File: config.mk
export PLATFORM = asap7
export DESIGN_NAME = mem_responder
export DESIGN_NICKNAME = d
export VERILOG_FILES = /design/src/rtl/mem_if_pkg.sv /design/src/rtl/rsp_fifo.sv /design/src/rtl/mem_responder.sv
export SDC_FILE = /design/constraint.sdc
export NUM_CORES = 1
export LEC_CHECK = 0
export ABC_CLOCK_PERIOD_IN_PS = 310
export BUFFER_PORTS_ARGS = -buffer_cell BUFx4_ASAP7_75t_R
export CORE_MARGIN = 2
export CORE_UTILIZATION = 35
export CORNER = TC
export CTS_CLUSTER_DIAMETER = 25
export DETAILED_ROUTE_END_ITERATION = 7
export PLACE_DENSITY = 0.55
export REMOVE_ABC_BUFFERS = 1
export SETUP_SLACK_MARGIN = 20.0
export SKIP_CTS_REPAIR_TIMING = 1
export SYNTH_ARGS = -nofsm -noshare
export SYNTH_HDL_FRONTEND = slang
export SYNTH_SLANG_ARGS = --single-unit
File: constraint.sdc
# times in ps, capacitances in fF
create_clock -name clk -period 310 [get_ports clk]
set_clock_uncertainty 5 [all_clocks]
set_input_delay 15.5 -clock clk [delete_from_list [all_inputs] [get_ports clk]]
set_output_delay 15.5 -clock clk [all_outputs]
set_load 0.5 [all_outputs]
File: src/rtl/mem_if_pkg.sv
// Shared widths and the response record carried from the
// memory responder to its in-order response buffer.
package mem_if_pkg;

  localparam int MEM_AW = 3;
  localparam int MEM_DW = 32;

  typedef struct packed {
    logic              we;
    logic [MEM_DW-1:0] data;
  } mem_rsp_t;

endpackage

File: src/rtl/rsp_fifo.sv
// In-order response buffer: DEPTH entries of mem_rsp_t.
// Ports: clk, rst (sync active-low), push/din, pop/dout,
// count (occupancy), empty.
module rsp_fifo
  import mem_if_pkg::*;
#(
  parameter int DEPTH = 2,
  localparam int PW = $clog2(DEPTH)
) (
  input  logic          clk,
  input  logic          rst,
  input  logic          push,
  input  mem_rsp_t      din,
  input  logic          pop,
  output mem_rsp_t      dout,
  output logic [PW:0]   count,
  output logic          empty
);

  logic [PW-1:0] wr_q, wr_d;
  logic [PW-1:0] rd_q, rd_d;
  logic [PW:0]   cnt_q, cnt_d;
  mem_rsp_t      slot_q [DEPTH];

  // DEPTH is a power of two, so pointer overflow is the wrap.
  always_comb begin
    wr_d  = wr_q;
    rd_d  = rd_q;
    cnt_d = cnt_q;
    if (push) wr_d = wr_q + 1'b1;
    if (pop)  rd_d = rd_q + 1'b1;
    unique case ({push, pop})
      2'b10:   cnt_d = cnt_q + 1'b1;
      2'b01:   cnt_d = cnt_q - 1'b1;
      default: cnt_d = cnt_q;
    endcase
  end

  always_ff @(posedge clk) begin
    if (!rst) begin
      wr_q  <= '0;
      rd_q  <= '0;
      cnt_q <= '0;
    end else begin
      wr_q  <= wr_d;
      rd_q  <= rd_d;
      cnt_q <= cnt_d;
    end
  end

  // Storage needs no reset: entries are only read once counted.
  always_ff @(posedge clk) begin
    if (push) slot_q[wr_q] <= din;
  end

  assign dout  = slot_q[rd_q];
  assign count = cnt_q;
  assign empty = (cnt_q == '0);

endmodule

File: src/rtl/mem_responder.sv
// Handshake-based 8x32 RAM responder with in-order responses.
// Ports: clk, rst (sync active-low), req_* channel, rsp_* channel.
module mem_responder
  import mem_if_pkg::*;
#(
  parameter int AW        = MEM_AW,
  parameter int DW        = MEM_DW,
  parameter int RSP_DEPTH = 2
) (
  input  logic          clk,
  input  logic          rst,
  input  logic          req_valid,
  output logic          req_ready,
  input  logic          req_we,
  input  logic [AW-1:0] req_addr,
  input  logic [DW-1:0] req_wdata,
  output logic          rsp_valid,
  input  logic          rsp_ready,
  output logic          rsp_we,
  output logic [DW-1:0] rsp_data
);

  localparam int CW = $clog2(RSP_DEPTH) + 1;

  logic [DW-1:0] ram_q [2**AW];
  logic          accept;
  logic          pop;
  mem_rsp_t      push_rsp;
  mem_rsp_t      head;
  logic [CW-1:0] count;
  logic          empty;

  // Ready follows the registered count only: a pop in the
  // same cycle does not free a slot for a new request.
  assign req_ready = (count < CW'(RSP_DEPTH));
  assign accept    = req_valid & req_ready;
  assign rsp_valid = ~empty;
  assign pop       = rsp_valid & rsp_ready;

  // Read data is taken before this edge's write lands.
  always_comb begin
    push_rsp.we   = req_we;
    push_rsp.data = req_we ? req_wdata : ram_q[req_addr];
  end

  // RAM is deliberately not reset; contents survive rst.
  always_ff @(posedge clk) begin
    if (accept && req_we) ram_q[req_addr] <= req_wdata;
  end

  rsp_fifo #(
    .DEPTH (RSP_DEPTH)
  ) u_rsp_fifo (
    .clk   (clk),
    .rst   (rst),
    .push  (accept),
    .din   (push_rsp),
    .pop   (pop),
    .dout  (head),
    .count (count),
    .empty (empty)
  );

  // Stale slot contents are masked so outputs read 0 when idle.
  assign rsp_we   = rsp_valid & head.we;
  assign rsp_data = rsp_valid ? head.data : '0;

endmodule
Yosys cells after proc, flatten, opt, wreduce, memory -nomap -nowiden. Memories as Yosys holds them, arrays and structs flattened. A register that Yosys moved wholly into a read port is not among the register bits. Cells that the tools add are included.

Register bits: 4. Input port bits: 40. Word-level logic and storage cells: 28. Memories: 2. Bits in writable memories: 322. Output and inout port bits: 35.

Memories: ram_q (depth 8, bits a word 32, rd ports 1, clocked after memory_dff 0, wr ports 1, RTL line mem_responder.sv:25) `logic [DW-1:0] ram_q [2**AW];`; u_rsp_fifo.slot_q (depth 2, bits a word 33, rd ports 1, clocked after memory_dff 1, wr ports 1, RTL line rsp_fifo.sv:23) `mem_rsp_t slot_q [DEPTH];`.

Bitwise gates (word level): 4. Add/subtract/negate cells: 4. Eq/ne operators: 2. Mux-type cells: 9. Reduce and logical (&&, ||, !) cells: 3. $lt $le $gt $ge: 1.

Operators by type and width (count): 2-to-1 mux 32 bit (2); 2-to-1 mux 1 bit (6); one-hot mux 2 bit (2 select lines) (1); AND 1 bit (3); adder 1 bit (second input constant) (2); adder 2 x 1 -> 2 bit (second input constant) (1); equality test 2 x 1 -> 1 bit (second input constant) (1); equality test 2 bit (second input constant) (1); zero test 2 bit (1); < comparator 2 bit (second input constant) (1); nonzero test 2 bit (1); subtractor 2 x 1 -> 2 bit (second input constant) (1); logical AND 1 bit (1); NOT 1 bit (1).

Depth between registers and ports, before layout. Gate-level depths: netlist of run 1.

Depth in word-level cells: 5. Depth in mapped cells: 8. Mapped depth without buffers: 5.

Hierarchy. A second synthesis of run 1 with hierarchy kept.

Cell total of the unflattened synthesis: 1744. Area total of the unflattened synthesis: 234.169 um^2.

Modules (own cells, without submodules): mem_responder (instances 1, sequential area each 74.650 um^2, cells each 1399, area an instance 189.627 um^2); rsp_fifo (instances 1, sequential area each 20.704 um^2, cells each 345, area an instance 44.542 um^2).

Worst setup path before layout of run 1. Ideal clock, no wire load.

Kind: register to register. Start point: register u_rsp_fifo.cnt_q[1], in the netlist u_rsp_fifo.count[1]. End point: memory u_rsp_fifo.slot_q[0][19] (netlist name). Period minus slack after synthesis: 252.4 ps. Setup slack: 57.6 ps. Data arrival time: 230.0 ps. Cell stages (with the launch flop): 8. Data required time: 287.6 ps. Setup time: 17.4 ps. Path buffers: 3. Path through: DFFHQNx1 > BUFx3 > NAND2x1 > OR2x2 > BUFx2 > BUFx2 > OR3x1 > OA21x2.

Word-level cells in the longest chain between the ends: 4.

Ends and longest elaborated chain: from (decl) (RTL line rsp_fifo.sv:22) `logic [PW:0] cnt_q, cnt_d;`; from (signal assigned) (RTL line rsp_fifo.sv:47) `cnt_q <= cnt_d;`; < comparator 2 bit (RTL line mem_responder.sv:35) `assign req_ready = (count < CW'(RSP_DEPTH));`; AND 1 bit (RTL line mem_responder.sv:36) `assign accept = req_valid & req_ready;`; 2-to-1 mux 1 bit (RTL line rsp_fifo.sv:53) `if (push) slot_q[wr_q] <= din;`; 2-to-1 mux 1 bit (not written as such) (RTL line rsp_fifo.sv:53); to (decl) (RTL line rsp_fifo.sv:23).

Every way passes these cells.

Worst setup path after layout of run 1.
Start point: register u_rsp_fifo.cnt_q[1], in the netlist u_rsp_fifo.count[1]. End point: output rsp_data[2].

Word-level cells in the longest chain between the ends: 2.

Ends and longest elaborated chain: zero test 2 bit (RTL line rsp_fifo.sv:58) `assign empty = (cnt_q == '0);`; 2-to-1 mux 32 bit (RTL line mem_responder.sv:66) `assign rsp_data = rsp_valid ? head.data : '0;`; to (decl) (RTL line mem_responder.sv:20) `output logic [DW-1:0] rsp_data`.

Every way passes these cells.

==> flow_metrics.env, run 1 <==
export IMPL_cp_max_fo=6
export IMPL_cts_reportedPaths_clkPinSlew_ps=16
export IMPL_yosysTopAreaCell="DFFHQNx1"
export IMPL_synth_cell_types=30
export IMPL_p_comb_share_pct=25.9
export IMPL_drc=0
export IMPL_cap_violations=0
export IMPL_cts_root_buf="BUFx8"
export IMPL_ys_top_cells_by_area="DFFHQNx1 43%, AO21x1 12%, NOR2x1 11%, AND2x2 4.4%, BUFx2 3.7%"
export IMPL_cts_tree="built"
export IMPL_critical_path_arrival_ps=294
export IMPL_failed_checks="negative setup slack"
export IMPL_hp_class="in -> reg"
export IMPL_setup_violations=8
export IMPL_endpoint_kind="output port"
export IMPL_start_util_pct=35.7
export IMPL_cts_htree_levels=1
export IMPL_synth_common_cells="327 x DFFHQNx1, 304 x AO21x1, 276 x NOR2x1"
export IMPL_synth_top_area_share_pct=42.8
export IMPL_die_h_um=29.2
export IMPL_clkLatencyLatePin_ps=94
export IMPL_crit_start="u_rsp_fifo.count[1]$_SDFFE_PN0P_"
export IMPL_finalMaxSlewViolations=0
export IMPL_gp_congestion=0.548
export IMPL_grt_first_pass_wirelength_um=7710
export IMPL_grt_pass1_vias=13240
export IMPL_fin_cells=2070
export IMPL_synth_top_flop_cell="DFFHQNx1"
export IMPL_finalNetCount=1866
export IMPL_status="finished with violations"
export IMPL_hold_start="req_wdata[6]"
export IMPL_maxSlewHeadroom_pct=62.0
export IMPL_num_io_pins=75
export IMPL_core_area_um2=625
export IMPL_p_switching_mw=1.08
export IMPL_grt_use_total_pct=7.03
export IMPL_num_fill_cells=2963
export IMPL_fp_dieW_um=29.2
export IMPL_ys_warn_count=1
export IMPL_yosysSeqAreaShare_pct=42.8
export IMPL_io_buffer_count=74
export IMPL_rsz0062_at_grt="true"
export IMPL_power_share_clock_pct=23.7
export IMPL_vias=15376
export IMPL_yosysMostFrequentCell="DFFHQNx1"
export IMPL_avgSynthCellArea_um2=0.131
export IMPL_drt_iter0_markers=331
export IMPL_via_per_inst=7.43
export IMPL_ys_ff_latch=327
export IMPL_layout_drive_gt1_share_pct=32.0
export IMPL_n_antenna_cell=0
export IMPL_r2r_start="u_rsp_fifo.count[1]$_SDFFE_PN0P_"
export IMPL_fmax_mhz=3180
export IMPL_p_leak_nw=208
export IMPL_netlist_instances=1698
export IMPL_required_ps=290
export IMPL_fin_crit_ps=314
export IMPL_postRouteAntennaNets=0
export IMPL_cts_sinks=327
export IMPL_fin_ws_ps=-4.26
export IMPL_clock_path_buffers=3
export IMPL_synth_area_um2=223
export IMPL_rows=92
export IMPL_grt_max_degree=74
export IMPL_cts_buffers=20
export IMPL_wl_um=5460
export IMPL_seq_power_share_pct=50.4
export IMPL_hold_ws_ps=5.66
export IMPL_dr_pass1_iters=4
export IMPL_placed_cells=1889
export IMPL_fin_crit_sh_pct=101
export IMPL_wire_per_inst_um=2.64
export IMPL_cp_start_kind="register"
export IMPL_ir_drop_mv=4.79
export IMPL_hpwlAfterDp_um=3240
export IMPL_swShare_pct=27.2
export IMPL_async_reset_ff_share_pct=0
export IMPL_critPathKind="reg -> out"
export IMPL_power_internal_mw=2.90
export IMPL_tightest_slew_ps=121
export IMPL_grt_overflow=0
export IMPL_hold_violations=0
export IMPL_design_die_area_um2=855
export IMPL_cellPowerDensity_mw_per_mm2=16000
export IMPL_syn2layout_area_growth_pct=11.8
[registers in the layout, indices dropped and copies added, names as in the netlist, named ones only]
| name | cells |
|---|---|
| ram_q | 256 |
| u_rsp_fifo.count | 2 |
| u_rsp_fifo.rd_q | 1 |
| u_rsp_fifo.slot_q | 66 |
| u_rsp_fifo.wr_q | 1 |
[worst paths after layout]
kind / to / slack (ps) / depth (start not counted)
setup reg to reg: ram_q[2][31]$_DFFE_PP_ / 26 / 7
hold / removal: u_rsp_fifo.slot_q[1][6]$_DFFE_PP_ / 6 / 6
hold reg to reg: u_rsp_fifo.slot_q[1][32]$_DFFE_PP_ / 49 / 1
setup / recovery: rsp_data[2] / -4 / 5
[power by group through the flow]
stage	sequential (mW)	combinational (mW)	clock (mW)
2_1_floorplan	2.03	0.785	0
3_3_place_gp	2.05	0.943	0
3_5_place_dp	2.04	0.950	0
4_1_cts	2.01	0.956	0.957
5_1_grt	2.02	1.08	0.990
6_report	2.01	1.03	0.945
[routing by layer]
layer	routed length, um	GRT usage (%)	part of all wire (%)
M7	0	0	0
M6	0	0	0
M2	2360	17.1	43
M5	134	1.29	2.5
M3	2630	14.4	48
M4	342	1.25	6.3
[area by class of cell]
cell class	count	area, um2	share of cell area (%)
Tap cell	231	6.74	2.70
Sequential cell	327	95.4	38.3
Clock buffer	29	7.12	2.85
Multi-Input combinational cell	1109	108	43.4
Clock inverter	6	1.02	0.409
Inverter	94	4.18	1.68
Timing Repair Buffer	274	26.8	10.7
[critical path: stages (launching register included)]
cell and delay, ps:
DFFHQNx1 57, BUFx3 26, NAND2x2 20, BUFx6f 28
OA211x2 45, BUFx6f 19
[placed cells by master, fill, tap and decap left out, types with 11 or more instances in the layout]
cell,count
BUFx16f,19
AND3x1,65
BUFx3,38
AOI221x1,40
OA22x2,21
OA21x2,29
BUFx2,135
NOR2x1,276
BUFx6f,48
DFFHQNx1,325
AO21x2,27
AO21x1,304
OAI21x1,13
BUFx4,46
OR3x1,39
OR2x2,11
NAND2x1,70
INVx1,92
AND2x2,112
OA211x2,51
OA33x2,20
[metrics by stage]
step                utilization, %  setup TNS (ps)  setup slack (ps)  cell area (um2)  power [mW]
finish                        39.9           -17.0             -4.26              249        3.98
global route                  39.9            -422             -18.3              249        4.10
global placement              36.5               0              1.05              228        2.99
CTS                           37.8           -1582             -61.5              236        3.92
floorplan                        -          -18790              -149              207        2.81
detailed placement            36.5           -9.26             -1.60              228        2.99
[cell families after synthesis]
family	count (synthesis)	synth area share (%)
and+or+nand+nor	585	23.1
DFF	327	42.8
AOI/OAI and AO/OA	524	25.4
buffers and inverters	262	8.84
No activity file was read; power rests on OpenSTA's default activity.
==> run 2: changes to the inputs <==
--- a/config.mk
+++ b/config.mk
@@ -8,11 +8,11 @@
 export ABC_CLOCK_PERIOD_IN_PS = 310
 export BUFFER_PORTS_ARGS = -buffer_cell BUFx4_ASAP7_75t_R
 export CORE_MARGIN = 2
-export CORE_UTILIZATION = 35
+export CORE_UTILIZATION = 40
 export CORNER = TC
 export CTS_CLUSTER_DIAMETER = 25
 export DETAILED_ROUTE_END_ITERATION = 7
-export PLACE_DENSITY = 0.55
+export PLACE_DENSITY = 0.6
 export REMOVE_ABC_BUFFERS = 1
 export SETUP_SLACK_MARGIN = 20.0
 export SKIP_CTS_REPAIR_TIMING = 1
==> run 2 against run 1 <==
  * The run still ends with negative setup slack unresolved
  * Clock power decreased by 7.8%
  * Sequential cell count unchanged
  * Worst setup slack got worse by 4.3 ps
  * Global-route usage increased by 0.66 points
  * Sequential share of layout area grew 0.89 points
  * First-iteration DRC count up 4.2%
  * Clock-buffer cell count grew 1
  * Non-clock buffer count down 28
  * Sequential power about the same
  * Register-to-register slack about the same
==> flow_metrics.env, run 2 (synthesis gave the netlist of run 1 again) <==
export IMPL_multi_input_area_um2=108
export IMPL_fp_dieW_um=27.6
export IMPL_required_ps=290
export IMPL_rsz0062_at_grt="true"
export IMPL_drc=0
export IMPL_wire_per_inst_um=2.67
export IMPL_r2r_start="u_rsp_fifo.count[1]$_SDFFE_PN0P_"
export IMPL_maxSlewHeadroom_pct=54.3
export IMPL_hold_start="rsp_ready"
export IMPL_via_per_inst=7.65
export IMPL_cp_max_fo=6
export IMPL_hpwlAfterDp_um=3160
export IMPL_cts_reportedPaths_clkPinSlew_ps=16
export IMPL_mostFrequentLayoutCells="324 x DFFHQNx1, 304 x AO21x1, 276 x NOR2x1"
export IMPL_wl_um=5280
export IMPL_finalNetCount=1837
export IMPL_clkLatencyLatePin_ps=88
export IMPL_postRouteAntennaNets=0
export IMPL_cellPowerDensity_mw_per_mm2=15900
export IMPL_p_leak_nw=203
export IMPL_top_register="ram_q"
export IMPL_core_area_um2=547
export IMPL_grt_max_degree=67
export IMPL_finalMaxSlewViolations=0
export IMPL_hp_class="in -> reg"
export IMPL_fin_crit_ps=319
export IMPL_drt_iter0_markers=345
export IMPL_syn2layout_area_growth_pct=9.28
export IMPL_fmax_mhz=3140
export IMPL_regArea_um2=95.4
export IMPL_grt_first_pass_wirelength_um=7540
export IMPL_cts_buffers=19
export IMPL_vias=15140
export IMPL_die_h_um=27.6
export IMPL_rows=86
export IMPL_gp_congestion=0.561
export IMPL_layout_drive_gt1_share_pct=30.8
export IMPL_num_fill_cells=2651
export IMPL_num_io_pins=75
export IMPL_endpoint_kind="output port"
export IMPL_grt_pass1_vias=13162
export IMPL_cp_start_kind="register"
export IMPL_tightest_slew_ps=146
export IMPL_critPathKind="reg -> out"
export IMPL_cts_sinks=327
export IMPL_setup_violations=19
export IMPL_design_die_area_um2=762
export IMPL_highest_layer="M5"
export IMPL_clock_path_buffers=3
export IMPL_failed_checks="negative setup slack"
export IMPL_cts_tree="built"
export IMPL_dr_pass1_iters=4
export IMPL_layout_commonest_cell="DFFHQNx1"
export IMPL_io_buffer_count=74
export IMPL_status="finished with violations"
export IMPL_cap_violations=0
export IMPL_crit_start="u_rsp_fifo.count[1]$_SDFFE_PN0P_"
export IMPL_start_util_pct=40.8
export IMPL_placed_cells=1827
export IMPL_wl_m4_um=395
export IMPL_cts_root_buf="BUFx8"
export IMPL_n_antenna_cell=0
export IMPL_m2Wirelength_um=2230
export IMPL_cts_htree_levels=1
export IMPL_final_core_util_pct=44.6
export IMPL_grt_use_total_pct=7.70
export IMPL_critical_path_arrival_ps=298
export IMPL_fin_crit_sh_pct=103
export IMPL_grt_overflow=0
export IMPL_fin_cells=1980
export IMPL_fin_ws_ps=-8.53
export IMPL_largest_reg_flops=256
export IMPL_hold_violations=0
export IMPL_ir_drop_mv=4.87
export IMPL_wl_m3_um=2530
run 2: layout make-up:
cell class	count	share of cell area, %
inverters	94	1.72
multi-input cells	1109	44.3
repair buffers	246	9.92
flip-flops and latches	327	39.1
well taps	172	2.06
clock inverters	2	0.0598
clock buffers	30	2.76
run 2: worst max-delay path, cell delays in order, from the launching register on:
cell	delay (ps)
DFFHQNx2	64
BUFx6f	23
NAND2x2	19
BUFx6f	29
OA211x2	47
BUFx6f	20
run 2: metrics by stage:
stage | hold WS [ps] | worst slack (ps) | area [um2] | setup TNS, ps | power (mW)
floorplan | 12.4 | -149 | 207 | -18790 | 2.81
global placement | 40.2 | 20.4 | 226 | 0 | 2.98
detailed placement | 40.4 | 19.8 | 226 | 0 | 2.99
CTS | -55.4 | -52.4 | 233 | -1411 | 3.84
global route | 1.50 | -20.2 | 244 | -446 | 3.98
finish | 3.74 | -8.53 | 244 | -64.3 | 3.88
run 2: final timing paths:
check | to | slack (ps) | depth (start not counted)
worst min-delay path | u_rsp_fifo.rd_q$_SDFFE_PN0P_ | 4 | 5
worst min register to register | u_rsp_fifo.slot_q[1][32]$_DFFE_PP_ | 49 | 1
worst max-delay path | rsp_data[2] | -9 | 5
worst max register to register | ram_q[5][20]$_DFFE_PP_ | 25 | 6
run 2: routing by layer:
metal / track usage [%] / vias to the layer above
M1: - / 5920
M2: 18.8 / 8447
M3: 15.8 / 685
M4: 1.47 / 88
M5: 1.13 / 0
M6: 0 / 0
M7: 0 / -
run 2: report_power, final:
group	internal, mW	total, mW	switching [mW]
Clock	0.441	0.871	0.430
Combinational	0.607	0.997	0.390
Sequential	1.78	2.01	0.224
Total	2.83	3.88	1.04
==> run 3: changes to the inputs <==
--- a/config.mk
+++ b/config.mk
@@ -19,3 +19,4 @@
 export SYNTH_ARGS = -nofsm -noshare
 export SYNTH_HDL_FRONTEND = slang
 export SYNTH_SLANG_ARGS = --single-unit
+export TNS_END_PERCENT = 50
==> run 3 against run 2 <==
  * Clock-buffer cell count unchanged
  * Core utilization about the same
  * The run still ends with negative setup slack unresolved
  * Sequential share of layout area about the same
  * Via count up 0.22%
==> flow_metrics.env, run 3 (synthesis gave the netlist of run 1 again) <==
export IMPL_finalNetCount=1837
export IMPL_via_per_inst=7.66
export IMPL_io_buffer_count=74
export IMPL_clkLatencyLatePin_ps=88
export IMPL_n_antenna_cell=0
export IMPL_cts_reportedPaths_clkPinSlew_ps=17
export IMPL_path_cells="BUFx6f > NAND2x2 > BUFx6f > OA211x2 > BUFx6f"
export IMPL_m2Wirelength_um=2230
export IMPL_fin_crit_sh_pct=102
export IMPL_start_util_pct=40.8
export IMPL_wl_um=5280
export IMPL_cts_root_buf="BUFx8"
export IMPL_drt_iter0_markers=361
export IMPL_hpwlAfterDp_um=3160
export IMPL_postRouteAntennaNets=0
export IMPL_final_area_um2=243
export IMPL_hold_violations=0
export IMPL_maxSlewHeadroom_pct=54.9
export IMPL_place_area_um2=226
export IMPL_cap_violations=0
export IMPL_critPathKind="reg -> out"
export IMPL_grt_use_total_pct=7.70
export IMPL_rsz0062_at_grt="true"
export IMPL_grt_max_degree=67
export IMPL_endpoint_kind="output port"
export IMPL_cts_buffers=19
export IMPL_p_comb_share_pct=25.7
export IMPL_cpLargestDelayFamily="buffers and inverters"
export IMPL_highest_layer="M5"
export IMPL_core_area_um2=547
export IMPL_design_die_area_um2=762
export IMPL_clock_path_buffers=3
export IMPL_gp_congestion=0.561
export IMPL_r2r_cells=6
export IMPL_swShare_pct=27.0
export IMPL_cp_slowest_cell="DFFHQNx2"
export IMPL_wire_per_inst_um=2.67
export IMPL_top_register="ram_q"
export IMPL_tightest_slew_ps=144
export IMPL_cts_sinks=327
export IMPL_fin_crit_ps=318
export IMPL_die_h_um=27.6
export IMPL_status="finished with violations"
export IMPL_ir_drop_mv=4.86
export IMPL_mostFrequentLayoutCells="324 x DFFHQNx1, 304 x AO21x1, 276 x NOR2x1"
export IMPL_hold_ws_ps=2.49
export IMPL_wl_m3_um=2540
export IMPL_p_switching_mw=1.04
export IMPL_fp_dieW_um=27.6
export IMPL_r2r_slack_ps=27
export IMPL_finalMaxSlewViolations=0
export IMPL_num_io_pins=75
export IMPL_cellPowerDensity_mw_per_mm2=15900
export IMPL_fin_setup_tns_ps=-69.7
export IMPL_syn2layout_area_growth_pct=9.18
export IMPL_slowest_delay_ps=64
export IMPL_crit_path_end="rsp_data[2]"
export IMPL_layout_commonest_cell="DFFHQNx1"
export IMPL_crit_start="u_rsp_fifo.count[1]$_SDFFE_PN0P_"
export IMPL_timing_rr_end="ram_q[5][20]$_DFFE_PP_"
export IMPL_cp_start_kind="register"
export IMPL_cp_max_fo=6
export IMPL_largest_reg_flops=256
export IMPL_cpMostUsedCell="BUFx6f"
export IMPL_required_ps=290
export IMPL_grt_overflow=0
export IMPL_power_share_clock_pct=22.5
export IMPL_cts_htree_levels=1
export IMPL_vias=15174
export IMPL_rows=86
export IMPL_cts_tree="built"
export IMPL_setup_violations=22
export IMPL_power_internal_mw=2.83
export IMPL_dr_pass1_iters=4
export IMPL_grt_pass1_vias=13162
export IMPL_failed_checks="negative setup slack"
export IMPL_r2r_start="u_rsp_fifo.count[1]$_SDFFE_PN0P_"
export IMPL_grt_first_pass_wirelength_um=7540
export IMPL_drc=0
export IMPL_worst_path_buf_inv=3
export IMPL_hp_class="in -> reg"
export IMPL_cp_num_cells=5
export IMPL_fmax_mhz=3150
export IMPL_p_leak_nw=202
export IMPL_fin_ws_ps=-7.74
export IMPL_critical_path_arrival_ps=297
export IMPL_layout_drive_gt1_share_pct=30.8
export IMPL_wl_m4_um=402
export IMPL_seq_power_share_pct=51.8
==> run 3: cell types whose count changed in the layout (fill, tap and decap cells not counted) <==
cell / before / now
BUFx4: 51 / 56
BUFx6f: 44 / 39
==> run 3: power by group through the flow <==
stage	clock (mW)	sequential (mW)	combinational (mW)
after floorplan	0	2.03	0.785
after global placement	0	2.05	0.939
after detailed placement	0	2.05	0.946
after CTS	0.878	2.01	0.952
after global routing	0.911	2.03	1.05
final	0.871	2.01	0.995
==> run 3: how the worst min path moves through the flow <==
stage | cells past startpoint | slack (ps) | startpoint | end
3_3_place_gp | 2 | 40 | rst | register
2_1_floorplan | 1 | 12 | rst | u_rsp_fifo.wr_q$_SDFFE_PN0P_
5_1_grt | 5 | 1 | rsp_ready | u_rsp_fifo.rd_q$_SDFFE_PN0P_
3_5_place_dp | 2 | 40 | rst | register
4_1_cts | 2 | -55 | rst | register
6_report | 5 | 2 | req_we | u_rsp_fifo.slot_q[0][29]$_DFFE_PP_
==> run 3: worst register-to-register path, stage delays in order (launching register included) <==
cell,delay [ps]
DFFHQNx2,64
BUFx3,26
AND4x1,44
AND3x1,38
BUFx10,38
NOR2x1,37
AO21x2,27
==> run 3: layer usage <==
| layer | GRT usage (%) | vias to the layer above |
|---|---|---|
| M1 | - | 5920 |
| M2 | 18.8 | 8485 |
| M3 | 15.8 | 679 |
| M4 | 1.47 | 90 |
| M5 | 1.13 | 0 |
| M6 | 0 | 0 |
| M7 | 0 | - |
==> run 3: per-stage QoR <==
step | utilization (%) | cells | power (mW) | setup WS (ps)
6_report | 44.5 | 1980 | 3.87 | -7.74
3_3_place_gp | 41.4 | 1827 | 2.98 | 20.4
4_1_cts | 42.6 | 1859 | 3.84 | -52.4
3_5_place_dp | 41.4 | 1827 | 2.99 | 19.8
5_1_grt | 44.5 | 1980 | 3.98 | -20.2
2_1_floorplan | - | 1530 | 2.81 | -149
==> run 3: area by class of cell <==
class	count	area, um2
multi-input cells	1109	108
fillers	2652	303
flip-flops and latches	327	95.4
clock buffers	30	6.72
inverters	94	4.18
clock inverters	2	0.146
repair buffers	246	24.0
well taps	172	5.02
